[config.mk]
export PLATFORM = asap7
export DESIGN_NAME = seq_divider
export DESIGN_NICKNAME = d
export VERILOG_FILES = /design/src/rtl/seq_divider.sv
export SDC_FILE = /design/constraint.sdc
export NUM_CORES = 1
export LEC_CHECK = 0
export ABC_AREA = 1
export BUFFER_PORTS_ARGS = -buffer_cell BUFx2_ASAP7_75t_R
export CORE_MARGIN = 0.75
export CORE_UTILIZATION = 43
export CORNER = WC
export DETAILED_ROUTE_END_ITERATION = 7
export SLEW_MARGIN = 20
export SYNTH_ARGS = -nofsm -noshare
export SYNTH_HDL_FRONTEND = slang
export SYNTH_SLANG_ARGS = --single-unit
export TNS_END_PERCENT = 10
[constraint.sdc]
# times in ps, capacitances in fF
create_clock -name clk -period 1450 [get_ports clk]
set_input_delay 217.5 -clock clk [delete_from_list [all_inputs] [get_ports clk]]
set_output_delay 217.5 -clock clk [all_outputs]
set_load 5 [all_outputs]
[src/rtl/seq_divider.sv]
// Iterative signed divider: restoring shift-subtract on operand magnitudes, one
// quotient bit per clock, with signs applied at the end to match Verilog "/" and "%".
module seq_divider #(
  parameter int WIDTH = 32
) (
  input  logic             clk,
  input  logic             rst_n,
  input  logic             start,
  input  logic             sel_rem,
  input  logic [WIDTH-1:0] dividend,
  input  logic [WIDTH-1:0] divisor,
  output logic             busy,
  output logic             done,
  output logic [WIDTH-1:0] quotient,
  output logic [WIDTH-1:0] remainder,
  output logic [WIDTH-1:0] result,
  output logic             V,
  output logic             Z,
  output logic             S,
  output logic             dbz
);

  localparam int CW = $clog2(WIDTH + 1);
  localparam logic [WIDTH-1:0] MOST_NEG = {1'b1, {(WIDTH-1){1'b0}}};

  typedef enum logic [1:0] {IDLE, CALC, FIX} state_t;

  state_t           state, state_nx;
  logic [CW-1:0]    count;
  logic [WIDTH-1:0] shreg;    // |dividend| shifting out, quotient bits shifting in
  logic [WIDTH-1:0] part;     // partial remainder; always < |divisor| so WIDTH bits suffice
  logic [WIDTH:0]   b_mag;
  logic [WIDTH-1:0] a_raw;
  logic             q_neg, r_neg, sel_q, dbz_q, ovf_q;

  logic             accept;
  logic [WIDTH-1:0] a_abs, b_abs;
  logic [WIDTH:0]   trial;
  logic             fits;
  logic [WIDTH-1:0] q_fix, r_fix, res_fix;

  // The done cycle still counts as the tail of the previous operation.
  assign accept = start && !done;
  assign busy   = (state != IDLE);

  assign a_abs = dividend[WIDTH-1] ? -dividend : dividend;
  assign b_abs = divisor[WIDTH-1]  ? -divisor  : divisor;

  assign trial = {part, shreg[WIDTH-1]};
  assign fits  = (trial >= b_mag);

  assign q_fix   = dbz_q ? '1    : (q_neg ? -shreg : shreg);
  assign r_fix   = dbz_q ? a_raw : (r_neg ? -part  : part);
  assign res_fix = sel_q ? r_fix : q_fix;

  // NOTE: next state gets a default before the case so no path leaves it unassigned (no latch).
  always_comb begin
    state_nx = state;
    unique case (state)
      IDLE:    if (accept) state_nx = (divisor == '0) ? FIX : CALC;
      CALC:    if (count == CW'(1)) state_nx = FIX;
      FIX:     if (count == '0) state_nx = IDLE;
      default: state_nx = IDLE;
    endcase
  end

  // NOTE: every register here uses <= so all updates see pre-edge values.
  always_ff @(posedge clk or negedge rst_n) begin
    if (!rst_n) state <= IDLE;
    else        state <= state_nx;
  end

  always_ff @(posedge clk or negedge rst_n) begin
    if (!rst_n) begin
      count     <= '0;
      shreg     <= '0;
      part      <= '0;
      b_mag     <= '0;
      a_raw     <= '0;
      q_neg     <= 1'b0;
      r_neg     <= 1'b0;
      sel_q     <= 1'b0;
      dbz_q     <= 1'b0;
      ovf_q     <= 1'b0;
      done      <= 1'b0;
      quotient  <= '0;
      remainder <= '0;
      result    <= '0;
      V         <= 1'b0;
      Z         <= 1'b0;
      S         <= 1'b0;
      dbz       <= 1'b0;
    end else begin
      done <= 1'b0;
      unique case (state)
        IDLE: begin
          if (accept) begin
            sel_q <= sel_rem;
            a_raw <= dividend;
            q_neg <= dividend[WIDTH-1] ^ divisor[WIDTH-1];
            r_neg <= dividend[WIDTH-1];
            ovf_q <= (dividend == MOST_NEG) && (divisor == '1);
            shreg <= a_abs;
            b_mag <= {1'b0, b_abs};
            part  <= '0;
            // Divide-by-zero idles one cycle in FIX so both paths share the output step.
            dbz_q <= (divisor == '0);
            count <= (divisor == '0) ? CW'(1) : CW'(WIDTH);
          end
        end
        CALC: begin
          count <= count - CW'(1);
          shreg <= {shreg[WIDTH-2:0], fits};
          part  <= fits ? WIDTH'(trial - b_mag) : trial[WIDTH-1:0];
        end
        FIX: begin
          if (count != '0) begin
            count <= count - CW'(1);
          end else begin
            quotient  <= q_fix;
            remainder <= r_fix;
            result    <= res_fix;
            V         <= ovf_q;
            Z         <= (res_fix == '0);
            S         <= res_fix[WIDTH-1];
            dbz       <= dbz_q;
            done      <= 1'b1;
          end
        end
        default: ;
      endcase
    end
  end

endmodule

[asap7_excerpts/config.mk]
# Some lines of asap7/config.mk
# A value set with ?= is a default, which the design's own settings replace.
export DONT_USE_CELLS          = *x1p*_ASAP7* *xp*_ASAP7*
export DONT_USE_CELLS          += SDF* ICG*
export IO_PLACER_H             ?= M4
export IO_PLACER_V             ?= M5
export PLACE_DENSITY ?= 0.60
export MIN_ROUTING_LAYER       ?= M2
export MIN_CLK_ROUTING_LAYER   ?= M4
export MAX_ROUTING_LAYER       ?= M7
[asap7_excerpts/tech.lef]
# Some lines of asap7/lef/asap7_tech_1x_201209.lef
LAYER M2
  TYPE ROUTING ;
  DIRECTION HORIZONTAL ;
  WIDTH 0.018 ;
  PITCH 0.045 0.036 ;
END M2
LAYER M3
  TYPE ROUTING ;
  DIRECTION VERTICAL ;
  PITCH 0.036 ;
  WIDTH 0.018 ;
END M3
LAYER M4
  TYPE ROUTING ;
  DIRECTION HORIZONTAL ;
  PITCH 0.048 ;
  WIDTH 0.024 ;
END M4
LAYER M5
  TYPE ROUTING ;
  DIRECTION VERTICAL ;
  PITCH 0.048 ;
  WIDTH 0.024 ;
END M5
LAYER M6
  TYPE ROUTING ;
  DIRECTION HORIZONTAL ;
  PITCH 0.064 ;
  WIDTH 0.032 ;
END M6
LAYER M7
  TYPE ROUTING ;
  DIRECTION VERTICAL ;
  PITCH 0.064 ;
  WIDTH 0.032 ;
  TYPE ROUTING ;
  DIRECTION VERTICAL ;
END M7
# Some lines of asap7/lef/asap7sc7p5t_28_R_1x_220121a.lef
SITE asap7sc7p5t
  CLASS CORE ;
  SIZE 0.054 BY 0.270 ;
END asap7sc7p5t
[asap7_excerpts/setRC.tcl]
# Some lines of asap7/setRC.tcl
# kohm/um and fF/um, for estimates until the routed wires are extracted.
set_layer_rc -layer M2 -resistance 4.62311E-02 -capacitance 1.84542E-01
set_layer_rc -layer M3 -resistance 3.63251E-02 -capacitance 1.53955E-01
set_layer_rc -layer M4 -resistance 2.03083E-02 -capacitance 1.89434E-01
set_layer_rc -layer M5 -resistance 1.93005E-02 -capacitance 1.71593E-01
set_layer_rc -layer M6 -resistance 1.18619E-02 -capacitance 1.76146E-01
set_layer_rc -layer M7 -resistance 1.25311E-02 -capacitance 1.47030E-01
set_wire_rc -signal -resistance 3.23151E-02 -capacitance 1.73323E-01
set_wire_rc -clock -resistance 5.13971E-02 -capacitance 1.44549E-01
[asap7_excerpts/cells.lib]
/* An excerpt, not the whole library; the values are those that the flow read. Cells: for some kinds
   of gate, the type with the most total area after synthesis of the first run. It also covers part
   of the worst setup path after layout of the first run. Some of that path's arcs have their delay
   table, in full. Further tables are examples, with their first few index points only. Units and
   nominal conditions, the same in each file, are given once. Everything else is left out. */
/* asap7/lib/NLDM/asap7sc7p5t_AO_RVT_SS_nldm_211120.lib.gz */
library (asap7sc7p5t_AO_RVT_SS_nldm_211120) {
  delay_model : table_lookup;
  capacitive_load_unit (1,ff);
  leakage_power_unit : "1pW";
  time_unit : "1ps";
  voltage_unit : "1V";
  input_threshold_pct_fall : 50;
  input_threshold_pct_rise : 50;
  nom_temperature : 100;
  nom_voltage : 0.63;
  output_threshold_pct_fall : 50;
  output_threshold_pct_rise : 50;
  slew_lower_threshold_pct_fall : 10;
  slew_lower_threshold_pct_rise : 10;
  slew_upper_threshold_pct_fall : 90;
  slew_upper_threshold_pct_rise : 90;
  operating_conditions (PVT_0P63V_100C) {
    process : 1;
    temperature : 100;
    voltage : 0.63;
  }
  lu_table_template (delay_template_7x7_x1) {
    variable_1 : input_net_transition;
    variable_2 : total_output_net_capacitance;
  }
  cell (AO21x1_ASAP7_75t_R) {
    area : 0.08748;
    leakage_power () {
      value : 1595.57;
    }
    pin (Y) {
      direction : output;
      function : "(A1 * A2) + (B)";
      max_capacitance : 46.08;
      timing () {
        related_pin : "A1";
        timing_sense : positive_unate;
        timing_type : combinational;
        cell_fall (delay_template_7x7_x1) {
          index_1 ("5, 10, 20, 40, 80, 160, 320");
          index_2 ("0.72, 1.44, 2.88, 5.76, 11.52, 23.04, 46.08");
          values ( \
            "29.6565, 34.2718, 42.2126, 56.7013, 84.7795, 140.547, 251.876", \
            "31.0481, 35.7188, 43.6294, 58.1717, 86.1846, 141.979, 253.294", \
            "33.9511, 38.566, 46.5066, 61.0042, 89.1069, 144.897, 256.216", \
            "39.9389, 44.5827, 52.5318, 67.0777, 95.1715, 150.938, 262.283", \
            "48.8057, 53.6596, 61.813, 76.6121, 104.773, 160.547, 271.89", \
            "60.6474, 65.8104, 74.2481, 89.0821, 117.506, 173.534, 284.867", \
            "76.6073, 82.1976, 91.075, 106.172, 134.459, 190.638, 302.371" \
          );
        }
      }
    }
    pin (A1) {
      direction : input;
      capacitance : 0.514506;
      rise_capacitance : 0.514506;
      fall_capacitance : 0.50706;
    }
    pin (A2) {
      direction : input;
      capacitance : 0.528252;
      rise_capacitance : 0.528014;
      fall_capacitance : 0.528252;
    }
    pin (B) {
      direction : input;
      capacitance : 0.529141;
      rise_capacitance : 0.525341;
      fall_capacitance : 0.529141;
    }
  }
}
/* asap7/lib/NLDM/asap7sc7p5t_OA_RVT_SS_nldm_211120.lib.gz */
library (asap7sc7p5t_OA_RVT_SS_nldm_211120) {
  lu_table_template (delay_template_7x7_x1) {
    variable_1 : input_net_transition;
    variable_2 : total_output_net_capacitance;
  }
  cell (OAI21x1_ASAP7_75t_R) {
    area : 0.11664;
    pin (Y) {
      direction : output;
      function : "(!A1 * !A2) + (!B)";
      max_capacitance : 46.08;
      timing () {
        related_pin : "A2";
        timing_sense : negative_unate;
        timing_type : combinational;
        cell_fall (delay_template_7x7_x1) {
          index_1 ("5, 10, 20, 40, 80, 160, 320");
          index_2 ("0.72, 1.44, 2.88, 5.76, 11.52, 23.04, 46.08");
          values ( \
            "10.9472, 14.1369, 20.4552, 33.0275, 58.1278, 108.28, 208.552", \
            "12.3579, 15.5577, 21.8697, 34.47, 59.5622, 109.704, 209.95", \
            "14.9205, 18.25, 24.5321, 37.1609, 62.2959, 112.46, 212.663", \
            "18.8855, 22.7291, 29.7873, 42.5537, 67.5374, 117.713, 217.985", \
            "24.6344, 29.6402, 38.1555, 52.697, 78.3975, 128.618, 228.891", \
            "32.2809, 39.1273, 50.472, 68.7485, 98.4103, 150.549, 250.888", \
            "42.4295, 51.7722, 67.3985, 91.4847, 128.525, 189.659, 293.727" \
          );
        }
      }
    }
    pin (A1) {
      direction : input;
      capacitance : 1.02824;
      rise_capacitance : 1.02824;
      fall_capacitance : 1.01848;
    }
    pin (A2) {
      direction : input;
      capacitance : 0.874367;
      rise_capacitance : 0.874367;
      fall_capacitance : 0.872499;
    }
    pin (B) {
      direction : input;
      capacitance : 1.16756;
      rise_capacitance : 1.16664;
      fall_capacitance : 1.16756;
    }
  }
}
/* asap7/lib/NLDM/asap7sc7p5t_SEQ_RVT_SS_nldm_220123.lib */
library (asap7sc7p5t_SEQ_RVT_SS_nldm_220123) {
  power_lut_template (passive_power_template_7x1) {
    variable_1 : input_transition_time;
  }
  cell (DFFASRHQNx1_ASAP7_75t_R) {
    area : 0.37908;
    leakage_power () {
      value : 4004.39;
    }
    pin (QN) {
      direction : output;
      function : "IQN";
      max_capacitance : 46.08;
    }
    pin (CLK) {
      direction : input;
      capacitance : 0.433982;
      rise_capacitance : 0.433982;
      fall_capacitance : 0.433396;
      internal_power () {
        when : "(!D * !RESETN * !SETN * !QN)";
        rise_power (passive_power_template_7x1) {
          index_1 ("5, 10");
          values ( \
            "0.212268, 0.210696" \
          );
        }
      }
    }
    pin (D) {
      direction : input;
      capacitance : 0.527811;
      rise_capacitance : 0.527811;
      fall_capacitance : 0.521693;
    }
    pin (RESETN) {
      direction : input;
      capacitance : 0.704025;
      rise_capacitance : 0.704025;
      fall_capacitance : 0.701066;
    }
    pin (SETN) {
      direction : input;
      capacitance : 1.02641;
      rise_capacitance : 1.02641;
      fall_capacitance : 1.0259;
    }
    ff (IQN,IQNN) {
      clear : "!SETN";
      clocked_on : "CLK";
      next_state : "!D";
      preset : "!RESETN";
    }
  }
}
/* asap7/lib/NLDM/asap7sc7p5t_SIMPLE_RVT_SS_nldm_211120.lib.gz */
library (asap7sc7p5t_SIMPLE_RVT_SS_nldm_211120) {
  lu_table_template (delay_template_7x7_x1) {
    variable_1 : input_net_transition;
    variable_2 : total_output_net_capacitance;
  }
  cell (NAND2x1_ASAP7_75t_R) {
    area : 0.08748;
    pin (Y) {
      direction : output;
      function : "(!A) + (!B)";
      max_capacitance : 46.08;
      timing () {
        related_pin : "B";
        timing_sense : negative_unate;
        timing_type : combinational;
        cell_rise (delay_template_7x7_x1) {
          index_1 ("5, 10, 20, 40, 80, 160, 320");
          index_2 ("0.72, 1.44, 2.88, 5.76, 11.52, 23.04, 46.08");
          values ( \
            "12.3744, 17.2705, 26.6898, 45.2205, 82.0822, 155.694, 302.851", \
            "13.9611, 18.9133, 28.3629, 46.9443, 83.8282, 157.491, 304.64", \
            "17.548, 22.3197, 31.8669, 50.5575, 87.4359, 161.049, 308.168", \
            "23.1055, 29.3877, 39.2225, 57.8283, 94.6082, 168.332, 315.63", \
            "30.7731, 39.3122, 52.6255, 72.7843, 109.539, 182.741, 330.503", \
            "41.2719, 53.0757, 71.5333, 99.1841, 140.36, 213.306, 360.3", \
            "56.4957, 71.9807, 96.7436, 134.789, 192.036, 275.345, 422.132" \
          );
        }
      }
    }
    pin (A) {
      direction : input;
      capacitance : 0.924899;
      rise_capacitance : 0.924899;
      fall_capacitance : 0.89242;
    }
    pin (B) {
      direction : input;
      capacitance : 0.924444;
      rise_capacitance : 0.924352;
      fall_capacitance : 0.924444;
    }
  }
  cell (NOR2x1_ASAP7_75t_R) {
    area : 0.08748;
    leakage_power () {
      value : 1352.53;
    }
    pin (Y) {
      direction : output;
      function : "(!A * !B)";
      max_capacitance : 46.08;
    }
    pin (A) {
      direction : input;
      capacitance : 0.940205;
      rise_capacitance : 0.913092;
      fall_capacitance : 0.940205;
    }
    pin (B) {
      direction : input;
      capacitance : 0.955654;
      rise_capacitance : 0.955654;
      fall_capacitance : 0.953931;
    }
  }
}
## Use of the excerpt's cells after synthesis of the first run

Instances and area:

| cell type | number | total area (um^2) |
|---|---|---|
| DFFASRHQNx1 | 240 | 90.979 |
| AO21x1 | 341 | 29.831 |
| NOR2x1 | 318 | 27.819 |
| OAI21x1 | 154 | 17.963 |
| NAND2x1 | 159 | 13.909 |
| other types (36) | 1059 | 97.176 |
| all cells | 2271 | 277.676 |

## Slew, load and delay along the final worst setup path of the first run

Loads are pin plus wire capacitance. Wire resistance can move a delay away from a plain table lookup.

- Path type: register to register
- Clock arrival at the launching flip-flop: 124.5 ps

Arc by arc:

| cell type | arc | edges | input wire delay (ps) | slew at the input (ps) | fanout | output load (fF) | cell delay (ps) |
|---|---|---|---|---|---|---|---|
| DFFASRHQNx1 | CLK -> QN | rise -> rise | 0.0 | 25.0 | 8 | 8.89 | 147.4 |
| INVx2 | A -> Y | rise -> fall | 0.6 | 148.6 | 3 | 3.56 | 44.4 |
| NAND2x1 | B -> Y | fall -> rise | 0.3 | 51.4 | 2 | 2.12 | 37.3 |
| OAI21x1 | B -> Y | rise -> fall | 0.2 | 59.7 | 1 | 1.08 | 27.1 |
| OAI22x1 | B2 -> Y | fall -> rise | 0.1 | 41.7 | 2 | 1.85 | 36.2 |
| OAI21x1 | A2 -> Y | rise -> fall | 0.1 | 55.7 | 4 | 3.48 | 35.6 |
| AO21x1 | A1 -> Y | fall -> fall | 0.5 | 45.8 | 2 | 1.97 | 48.8 |
| AOI21x1 | A2 -> Y | fall -> rise | 0.2 | 28.3 | 2 | 2.23 | 30.4 |
| OAI21x1 | A2 -> Y | rise -> fall | 0.3 | 43.9 | 2 | 2.09 | 26.6 |
| AOI21x1 | A2 -> Y | fall -> rise | 0.2 | 31.3 | 19 | 16.15 | 116.2 |
| BUFx2 | A -> Y | rise -> rise | 7.0 | 249.8 | 25 | 22.74 | 138.6 |
| NOR2x1 | B -> Y | rise -> fall | 8.1 | 182.0 | 1 | 1.08 | 45.8 |
| OAI22x1 | B2 -> Y | fall -> rise | 0.1 | 47.5 | 1 | 0.75 | 29.6 |

- Arrival: 906.2 ps
- Required time: 1526.5 ps
- Setup slack: 620.3 ps

==> impl_metrics.tcl, run 1 <==
set metrics [dict create \
    status "finished, final reports clean" \
    final_nets 2664 \
    routed-wl-m3_mm 3.295 \
    p_sw_uw 618.3 \
    grt_max_degree 90 \
    rsz0062_at_grt "no" \
    num_vias 20910 \
    worst_pin_slew_ps 249.9 \
    leakagePower_uw 3.047 \
    cp_cell_sequence "INVx2 > NAND2x1 > OAI21x1 > OAI22x1 > OAI21x1 > AO21x1 > AOI21x1 > OAI21x1 > AOI21x1 > BUFx2 > NOR2x1 > OAI22x1" \
    yosys.area.top_type "DFFASRHQNx1" \
    holdBufCountCts 0 \
    grt_pass1_wl_mm 10.83 \
    clk_latency_ps 125 \
    fill_cells 3424 \
    mostFrequentLayoutCells "AO21x1 (341), NOR2x1 (318), INVx1 (303), DFFASRHQNx1 (240), TIEHIx1 (240)" \
    setup_viol 0 \
    cpPeakStageDelay_ps 147 \
    vias_per_cell 7.369 \
    dr.pass1.iters 4 \
    maxCapViolCount 0 \
    htree_levels 1 \
    io_pins 170 \
    yosysTopAreaCellShare 0.3276 \
    finalNonFillerCells 2838 \
    die_height_um 26.91 \
    fin_crit_sh 0.5722 \
    power_density_mw_per_mm2 4063 \
    io_buffers 169 \
    multi_input_area_sq_um 162.0 \
    cts_buffers 17 \
    switching_share 0.4940 \
    clock_sinks 240 \
    synthDistinctLibCells 41 \
    start_util 0.4357 \
    pwr-share-seq 0.235 \
    grt_pass1_vias 18040 \
    synth.ff_latch_count 240 \
    ir_drop_mv 1.347 \
    internal_power_uw 630.4 \
    core-area_sq_um 637.3 \
    postCtsSetupBuffers 0 \
    gr-total-overflow 0 \
    mostFrequentLayoutCell "AO21x1" \
    die_w_um 26.91 \
    drt_wl_total_mm 7.391 \
    m4_length_um 830 \
    crit_top_cell "OAI21x1" \
    pwr-share-comb 0.663 \
    cp_max_fo 25 \
    drt-m2-wl_mm 3.165 \
    dp_cells 2797 \
    wl_per_cell_um 2.604 \
    postSynthCellCount 2271 \
    crit_type "flip-flop to flip-flop" \
    cts.path.max_buffers 3 \
    critPathLaunchType "flip-flop" \
    min_period_ps 829.7 \
    drt_first_iter_violations 516 \
    drv_slew 0 \
    die-area_sq_um 724.2 \
    post-dp-hpwl_mm 5.908 \
    final_layout_size_suffix_gt1_frac 0.2038 \
    fmax_mhz 1205 \
    finalPower_uw 1252 \
    cts_tree "built" \
    clk_pin_slew_ps 25 \
    worst_clock_skew_ps 13.49 \
    rows 93 \
    register_area_sq_um 90.98 \
    drc_errors 0 \
    area_growth_syn_to_layout_pct 10.94 \
    seq_area_frac_synth 0.3276 \
    clockRootBuffer "BUFx8" \
    critical_path_arrival_ps 906 \
    drtAntennaViolNets 0 \
    critPathCaptureType "flip-flop" \
    hp-class "flip-flop to flip-flop" \
    netlist_area_sq_um 277.7 \
    grt_use_total 0.1195 \
    critPathRequiredTime_ps 1527 \
    final_util 0.4834 \
    gp_congestion 0.6103 \
    avgSynthCellArea_sq_um 0.1223 \
    yosys_warnings 1 \
    setup_tns_ps 0 \
    p_clk_frac 0.102 \
    diodes 0 \
    worst_path_max_delay_cell "DFFASRHQNx1" \
    finalHoldViolations 0 \
    ys_top_cells_by_area "DFFASRHQNx1 (33%), AO21x1 (11%), NOR2x1 (10%)" \
    postCtsResizedCells 0 \
    relSlewSlack 0.2192 \
]
-- state kept, by name, summed over array words and instances, names as in the netlist --
signal,cells
a_raw,32
result,32
shreg,32
done,1
q_neg,1
V,1
quotient,32
Z,1
part,32
b_mag,32
ovf_q,1
remainder,32
dbz,1
dbz_q,1
sel_q,1
state,2
count,6
-- final cells by class --
type / instances / area share
tie cells: 240 / 0.03408
repair buffers: 203 / 0.05561
flip-flops and latches: 240 / 0.2953
multi-input cells: 1579 / 0.5259
clock buffers: 20 / 0.01784
clock inverters: 9 / 0.004023
inverters: 314 / 0.04520
well taps: 233 / 0.02205
-- critical path, delay by kind of cell, from the launching register on --
kind | cells | cell delay, ps
AO/OA/AOI/OAI | 8 | 350
buffers and inverters | 2 | 183
flip-flops | 1 | 147
AND/OR/NAND/NOR | 2 | 83
-- per-stage QoR --
step	area (sq um)	hold slack [ps]	setup WS (ps)
final	308.1	89.48	620.3
after CTS	305.2	89.36	603.8
after global placement	298.5	88.52	614.4
after global routing	308.1	94.02	592.0
after detailed placement	298.5	89.58	605.1
after floorplan	288.1	79.08	777.4
-- power by group through the flow --
stage / logic, uW / clock network [uW] / registers (uW)
floorplan: 745 / 0 / 252
global placement: 812 / 0 / 296
detailed placement: 816 / 0 / 297
CTS: 818 / 129 / 294
global route: 867 / 134 / 297
finish: 830 / 128 / 294
-- cells by family after synthesis --
kind of cell | synth area share
compound gates | 0.2515
fa+ha+maj | 0.003098
xor+xnor | 0.07362
other cells | 0.0001575
flops | 0.3276
simple gates | 0.2552
buf+inv | 0.08879
-- worst paths after layout --
check / startpoint / end / slack (ps) / cells after the start
hold reg to reg: count[5]$_DFFE_PN0P_ / count[5]$_DFFE_PN0P_ / 89 / 1
min in group asynchronous: rst_n / b_mag[11]$_DFFE_PN0P_ / 104 / 1
setup / recovery: part[1]$_DFFE_PN0P_ / part[11]$_DFFE_PN0P_ / 620 / 12
setup reg to reg: part[1]$_DFFE_PN0P_ / part[11]$_DFFE_PN0P_ / 620 / 12
max in group asynchronous: rst_n / quotient[13]$_DFFE_PN0P_ / 964 / 5
hold / removal: count[5]$_DFFE_PN0P_ / count[5]$_DFFE_PN0P_ / 89 / 1
-- routing by layer --
metal / vias up / global-route usage / share of wire
M1: 7724 / - / -
M2: 11730 / 0.3226 / 0.43
M3: 1378 / 0.2185 / 0.45
M4: 79 / 0.03389 / 0.11
M5: 0 / 0.01151 / 0.013
M6: 0 / 0 / 0
M7: - / 0 / 0
-- Yosys cell counts --
master         n
TIEHIx1        1
AO221x1        1
INVx2          5
BUFx5          2
OA21x2        31
BUFx3         20
AOI22x1        3
AOI211x1       3
AO32x1         4
BUFx2        105
AOI221x1       6
AO22x1         4
OR2x2         13
BUFx4          1
NOR3x1        11
BUFx4f         7
AOI21x1       97
OR5x1          1
DFFASRHQNx1  240
BUFx6f         2
AO21x1       341
OAI22x1       25
OA211x2        5
NOR2x1       318
OR4x1          3
MAJx2          5
OR3x1         24
NAND2x1      159
AND3x1        74
OAI21x1      154
AND4x1        24
NAND3x1       25
XOR2x1         4
XNOR2x2       26
NAND2x2        1
XOR2x2        96
INVx1        309
XNOR2x1        1
AND5x1         8
AND2x2       111
FAx1           1
(Power assumes the default switching activity.)
==> inputs of run 2 (changes only) <==
==> constraint.sdc (replaced) <==
# times in ps, capacitances in fF
create_clock -name clk -period 750 [get_ports clk]
set_input_delay 112.5 -clock clk [delete_from_list [all_inputs] [get_ports clk]]
set_output_delay 112.5 -clock clk [all_outputs]
set_load 5 [all_outputs]
==> impl_metrics.tcl, run 2 (synthesis results as in run 1) <==
set metrics [dict create \
    status "finished, final reports clean" \
    relSlewSlack 0.2385 \
    grt_max_degree 93 \
    die_w_um 26.91 \
    htree_levels 1 \
    die_height_um 26.91 \
    hp-class "input pin to asynchronous set/reset pin" \
    drt-m2-wl_mm 3.162 \
    diodes 0 \
    io_buffers 169 \
    finalPower_uw 2422 \
    rsz0062_at_grt "no" \
    setup_tns_ps 0 \
    core-area_sq_um 637.3 \
    crit_top_cell "AO21x1" \
    grt_pass1_vias 18360 \
    wl_per_cell_um 2.605 \
    die-area_sq_um 724.2 \
    m4_length_um 879 \
    min_period_ps 709.3 \
    start_util 0.4357 \
    drt_wl_total_mm 7.440 \
    worst_path_max_delay_cell "DFFASRHQNx1" \
    dp_cells 2822 \
    worst_pin_slew_ps 243.7 \
    routed-wl-m3_mm 3.309 \
    reg2reg_depth 11 \
    gr-total-overflow 0 \
    grt_use_total 0.1210 \
    post-dp-hpwl_mm 5.945 \
    crit_type "flip-flop to flip-flop" \
    drc_errors 0 \
    io_pins 170 \
    mostFrequentLayoutCell "AO21x1" \
    final_nets 2682 \
    timing.final.ws_setup_ps 40.66 \
    cts_buffers 17 \
    drt_first_iter_violations 458 \
    fin_crit_sh 0.9458 \
    cp_max_fo 28 \
    cp_cell_sequence "INVx1 > AND2x2 > AO21x1 > AO21x1 > AO21x1 > AOI21x1 > OAI21x1 > AOI21x1 > BUFx2 > NOR2x1 > OAI22x1" \
    pre_cts_slack_ps 59.60 \
    gp_congestion 0.6087 \
    clock_sinks 240 \
    finalHoldViolations 0 \
    finalNonFillerCells 2856 \
    cpPeakStageDelay_ps 151 \
    cts.path.max_buffers 3 \
    worst_clock_skew_ps 13.82 \
    ir_drop_mv 2.197 \
    vias_per_cell 7.389 \
    critPathCaptureType "flip-flop" \
    fmax_mhz 1410 \
    mostFrequentLayoutCells "AO21x1 (341), NOR2x1 (318), INVx1 (303), DFFASRHQNx1 (240), TIEHIx1 (240)" \
    routed.top_layer "M5" \
    grt_pass1_wl_mm 10.97 \
    clk_pin_slew_ps 24 \
    num_vias 21100 \
    clockRootBuffer "BUFx8" \
    cts_tree "built" \
    drv_slew 0 \
    leakagePower_uw 3.008 \
    setup_viol 0 \
    rows 93 \
    area_growth_syn_to_layout_pct 11.23 \
    clk_latency_ps 126 \
    critical_path_arrival_ps 794 \
    dr.pass1.iters 4 \
    drtAntennaViolNets 0 \
    maxCapViolCount 0 \
    critPathLaunchType "flip-flop" \
    critPathRequiredTime_ps 834 \
    postCtsSetupBuffers 0 \
    power_density_mw_per_mm2 7842 \
    final_layout_size_suffix_gt1_frac 0.2093 \
]
## run 2: through the flow
step,hold slack [ps],area (sq um),utilization
floorplan,79.08,288.1,-
global placement,83.18,300.7,0.4718
detailed placement,84.17,300.7,0.4718
CTS,1.719,307.8,0.4829
global route,14.12,308.8,0.4846
finish,18.30,308.8,0.4846
## run 2: critical path, delay by kind of cell, from the launching register on
family	cells	cell delay, ps
flops	1	151
simple gates	2	97
compound gates	7	230
buf+inv	2	183
## run 2: worst paths after layout
check,to,from,slack (ps)
hold reg to reg,quotient[12]$_DFFE_PN0P_,quotient[12]$_DFFE_PN0P_,83
setup reg to reg,part[3]$_DFFE_PN0P_,part[12]$_DFFE_PN0P_,41
setup / recovery,part[3]$_DFFE_PN0P_,part[12]$_DFFE_PN0P_,41
max in group asynchronous,remainder[3]$_DFFE_PN0P_,rst_n,495
hold / removal,b_mag[11]$_DFFE_PN0P_,rst_n,18
min in group clk,a_raw[17]$_DFFE_PN0P_,dividend[17],19
## run 2: metal layers
metal / global-route usage / vias to the layer above
M7: 0 / -
M1: - / 7761
M2: 0.3233 / 11860
M5: 0.01052 / 0
M3: 0.2228 / 1400
M4: 0.03727 / 85
M6: 0 / 0
## run 2: what timing repair did
action,in CTS,in global routing
hold endpoints to repair,0,5
resized for setup,0,0
hold buffers,0,1
## run 2: layout make-up
class	count	area [sq um]
Timing Repair Buffer	221	17.55
Clock buffer	20	5.336
Fill cell	3494	328.4
Inverter	314	13.92
Multi-Input combinational cell	1579	162.0
Tie cell	240	10.50
Sequential cell	240	90.98
Tap cell	233	6.794
Clock inverter	9	1.764
## run 2: where the power goes
group	switching, uW	total (uW)	internal [uW]	leakage, uW
Clock	119	242	123	0.131
Combinational	940	1630	683	2.29
Sequential	144	555	410	0.586
==> inputs of run 3 (changes only) <==
--- a/config.mk
+++ b/config.mk
@@ -6,11 +6,12 @@
 export NUM_CORES = 1
 export LEC_CHECK = 0
 export ABC_AREA = 1
-export BUFFER_PORTS_ARGS = -buffer_cell BUFx2_ASAP7_75t_R
-export CORE_MARGIN = 0.75
+export BUFFER_PORTS_ARGS = -buffer_cell BUFx4_ASAP7_75t_R
+export CORE_MARGIN = 1
 export CORE_UTILIZATION = 43
 export CORNER = WC
 export DETAILED_ROUTE_END_ITERATION = 7
+export PLACE_DENSITY = 0.76
 export SLEW_MARGIN = 20
 export SYNTH_ARGS = -nofsm -noshare
 export SYNTH_HDL_FRONTEND = slang
==> impl_metrics.tcl, run 3 (synthesis results as in run 1) <==
set metrics [dict create \
    status "finished, final reports clean" \
    htree_levels 1 \
    grt_pass1_vias 18740 \
    rows 93 \
    post-dp-hpwl_mm 5.777 \
    cts_buffers 15 \
    dr.pass1.iters 4 \
    drt-m2-wl_mm 2.715 \
    clk_pin_slew_ps 24 \
    final_util 0.4901 \
    die_height_um 27.41 \
    clk_latency_ps 123 \
    pre_cts_slack_ps 89.25 \
    timing.final.ws_setup_ps 63.29 \
    min_period_ps 686.7 \
    postCtsSetupBuffers 0 \
    final_layout_size_suffix_gt1_frac 0.2061 \
    worst_path_max_delay_cell "DFFASRHQNx1" \
    cts.path.max_buffers 3 \
    relSlewSlack 0.2315 \
    setup_viol 0 \
    rsz0062_at_grt "no" \
    io_buffers 169 \
    area_growth_syn_to_layout_pct 12.48 \
    routed-wl-m3_mm 3.201 \
    critPathCaptureType "flip-flop" \
    finalHoldViolations 0 \
    num_vias 21310 \
    path_delay_family "compound AO/OA/AOI/OAI gates" \
    critPathLaunchType "flip-flop" \
    worst_pin_slew_ps 245.9 \
    start_util 0.4357 \
    clock_sinks 240 \
    gr-total-overflow 0 \
    drv_slew 0 \
    io_pins 170 \
    pwr-share-comb 0.674 \
    dp_cells 2812 \
    drt_wl_total_mm 7.186 \
    final_nets 2672 \
    diodes 0 \
    worst_clock_skew_ps 12.88 \
    drt_first_iter_violations 522 \
    grt_pass1_wl_mm 10.85 \
    finalNonFillerCells 2844 \
    vias_per_cell 7.492 \
    mostFrequentLayoutCell "AO21x1" \
    switching_share 0.4917 \
    p_clk_frac 0.093 \
    cpPeakStageDelay_ps 148 \
    critPathRequiredTime_ps 824 \
    die_w_um 27.41 \
    cp_cell_sequence "INVx2 > NAND2x1 > OAI21x1 > OAI22x1 > OAI21x1 > AO21x1 > AOI21x1 > OAI21x1 > AOI21x1 > BUFx3 > NOR2x1 > OAI22x1" \
    m4_length_mm 1.140 \
    cp_num_buf_inv 2 \
    drtAntennaViolNets 0 \
    drc_errors 0 \
    ir_drop_mv 2.904 \
    cp_max_fo 32 \
    clockRootBuffer "BUFx8" \
    crit_top_cell "OAI21x1" \
    internal_power_uw 1213 \
    power_density_mw_per_mm2 7660 \
    wl_per_cell_um 2.527 \
    pwr-share-seq 0.232 \
    setup_tns_ps 0 \
    fin_crit_sh 0.9156 \
    mostFrequentLayoutCells "AO21x1 (341), NOR2x1 (318), INVx1 (302), DFFASRHQNx1 (240), TIEHIx1 (240)" \
    design_area_sq_um 312.3 \
    grt_max_degree 107 \
    crit_type "flip-flop to flip-flop" \
    leakagePower_uw 3.185 \
    fmax_mhz 1456 \
    hp-class "input pin to asynchronous set/reset pin" \
    maxCapViolCount 0 \
    grt_use_total 0.1126 \
    die-area_sq_um 751.4 \
    post_dp_cell_area_sq_um 304.8 \
    gp_congestion 0.6146 \
    cts_tree "built" \
    critical_path_arrival_ps 761 \
    p_sw_uw 1176 \
    core-area_sq_um 637.3 \
]
-- run 3: cell types whose count changed in the layout (fill, tap and decap cells not counted), moves of 2 or more --
| cell | delta |
|---|---|
| BUFx10 | +4 |
| BUFx2 | -182 |
| BUFx3 | +3 |
| BUFx4 | +168 |
| BUFx6f | -2 |
-- run 3: per-stage QoR --
stage | hold slack (ps) | power (uW)
finish | 24.00 | 2392
global route | 22.56 | 2474
CTS | 0.2338 | 2370
detailed placement | 84.79 | 2148
global placement | 82.92 | 2131
floorplan | 79.08 | 1925
-- run 3: per-layer routing --
| layer | GRT usage | vias up | part of all wire |
|---|---|---|---|
| M4 | 0.03788 | 104 | 0.16 |
| M5 | 0.01372 | 4 | 0.017 |
| M2 | 0.2944 | 11700 | 0.38 |
| M6 | 0 | 0 | 0.00070 |
| M3 | 0.2072 | 1759 | 0.45 |
| M1 | - | 7738 | - |
| M7 | 0 | - | 0 |
-- run 3: final cells by class --
| cell class | instances | area (sq um) |
|---|---|---|
| clock buffer | 19 | 5.161 |
| clock inverter | 6 | 0.7290 |
| fill | 3119 | 325.0 |
| inverter | 314 | 13.94 |
| multi-input combinational | 1579 | 162.0 |
| sequential | 240 | 90.98 |
| tap | 233 | 6.794 |
| tie | 240 | 10.50 |
| timing repair buffer | 213 | 22.22 |
-- run 3: worst register-to-register path, stage delays in order, from the launching register on --
cell and delay, ps:
DFFASRHQNx1 148, INVx2 46, NAND2x1 36, OAI21x1 27, OAI22x1 37, OAI21x1 37, AO21x1 50, AOI21x1 30
OAI21x1 26, AOI21x1 30, BUFx3 89, NOR2x1 55, OAI22x1 29
-- run 3: worst paths after layout --
path / from / endpoint / slack [ps] / cells past startpoint
setup / recovery: part[1]$_DFFE_PN0P_ / part[11]$_DFFE_PN0P_ / 63 / 12
hold / removal: rst_n / b_mag[14]$_DFFE_PN0P_ / 24 / 2
setup reg to reg: part[1]$_DFFE_PN0P_ / part[11]$_DFFE_PN0P_ / 63 / 12
hold reg to reg: quotient[2]$_DFFE_PN0P_ / quotient[2]$_DFFE_PN0P_ / 86 / 1
max in group asynchronous: rst_n / quotient[13]$_DFFE_PN0P_ / 493 / 5
min in group clk: dividend[17] / a_raw[17]$_DFFE_PN0P_ / 40 / 2
-- run 3: power groups by stage --
stage	clock network [uW]	logic (uW)	registers [uW]
3_3_place_gp	0	1580	554
5_1_grt	233	1680	561
3_5_place_dp	0	1590	557
6_report	223	1610	556
2_1_floorplan	0	1440	486
4_1_cts	223	1600	552
-- run 3: repair_timing --
action	CTS	global route
hold buffers	0	1
setup endpoints to repair	0	0
resized for setup	0	0
endpoints found under the hold margin	0	9
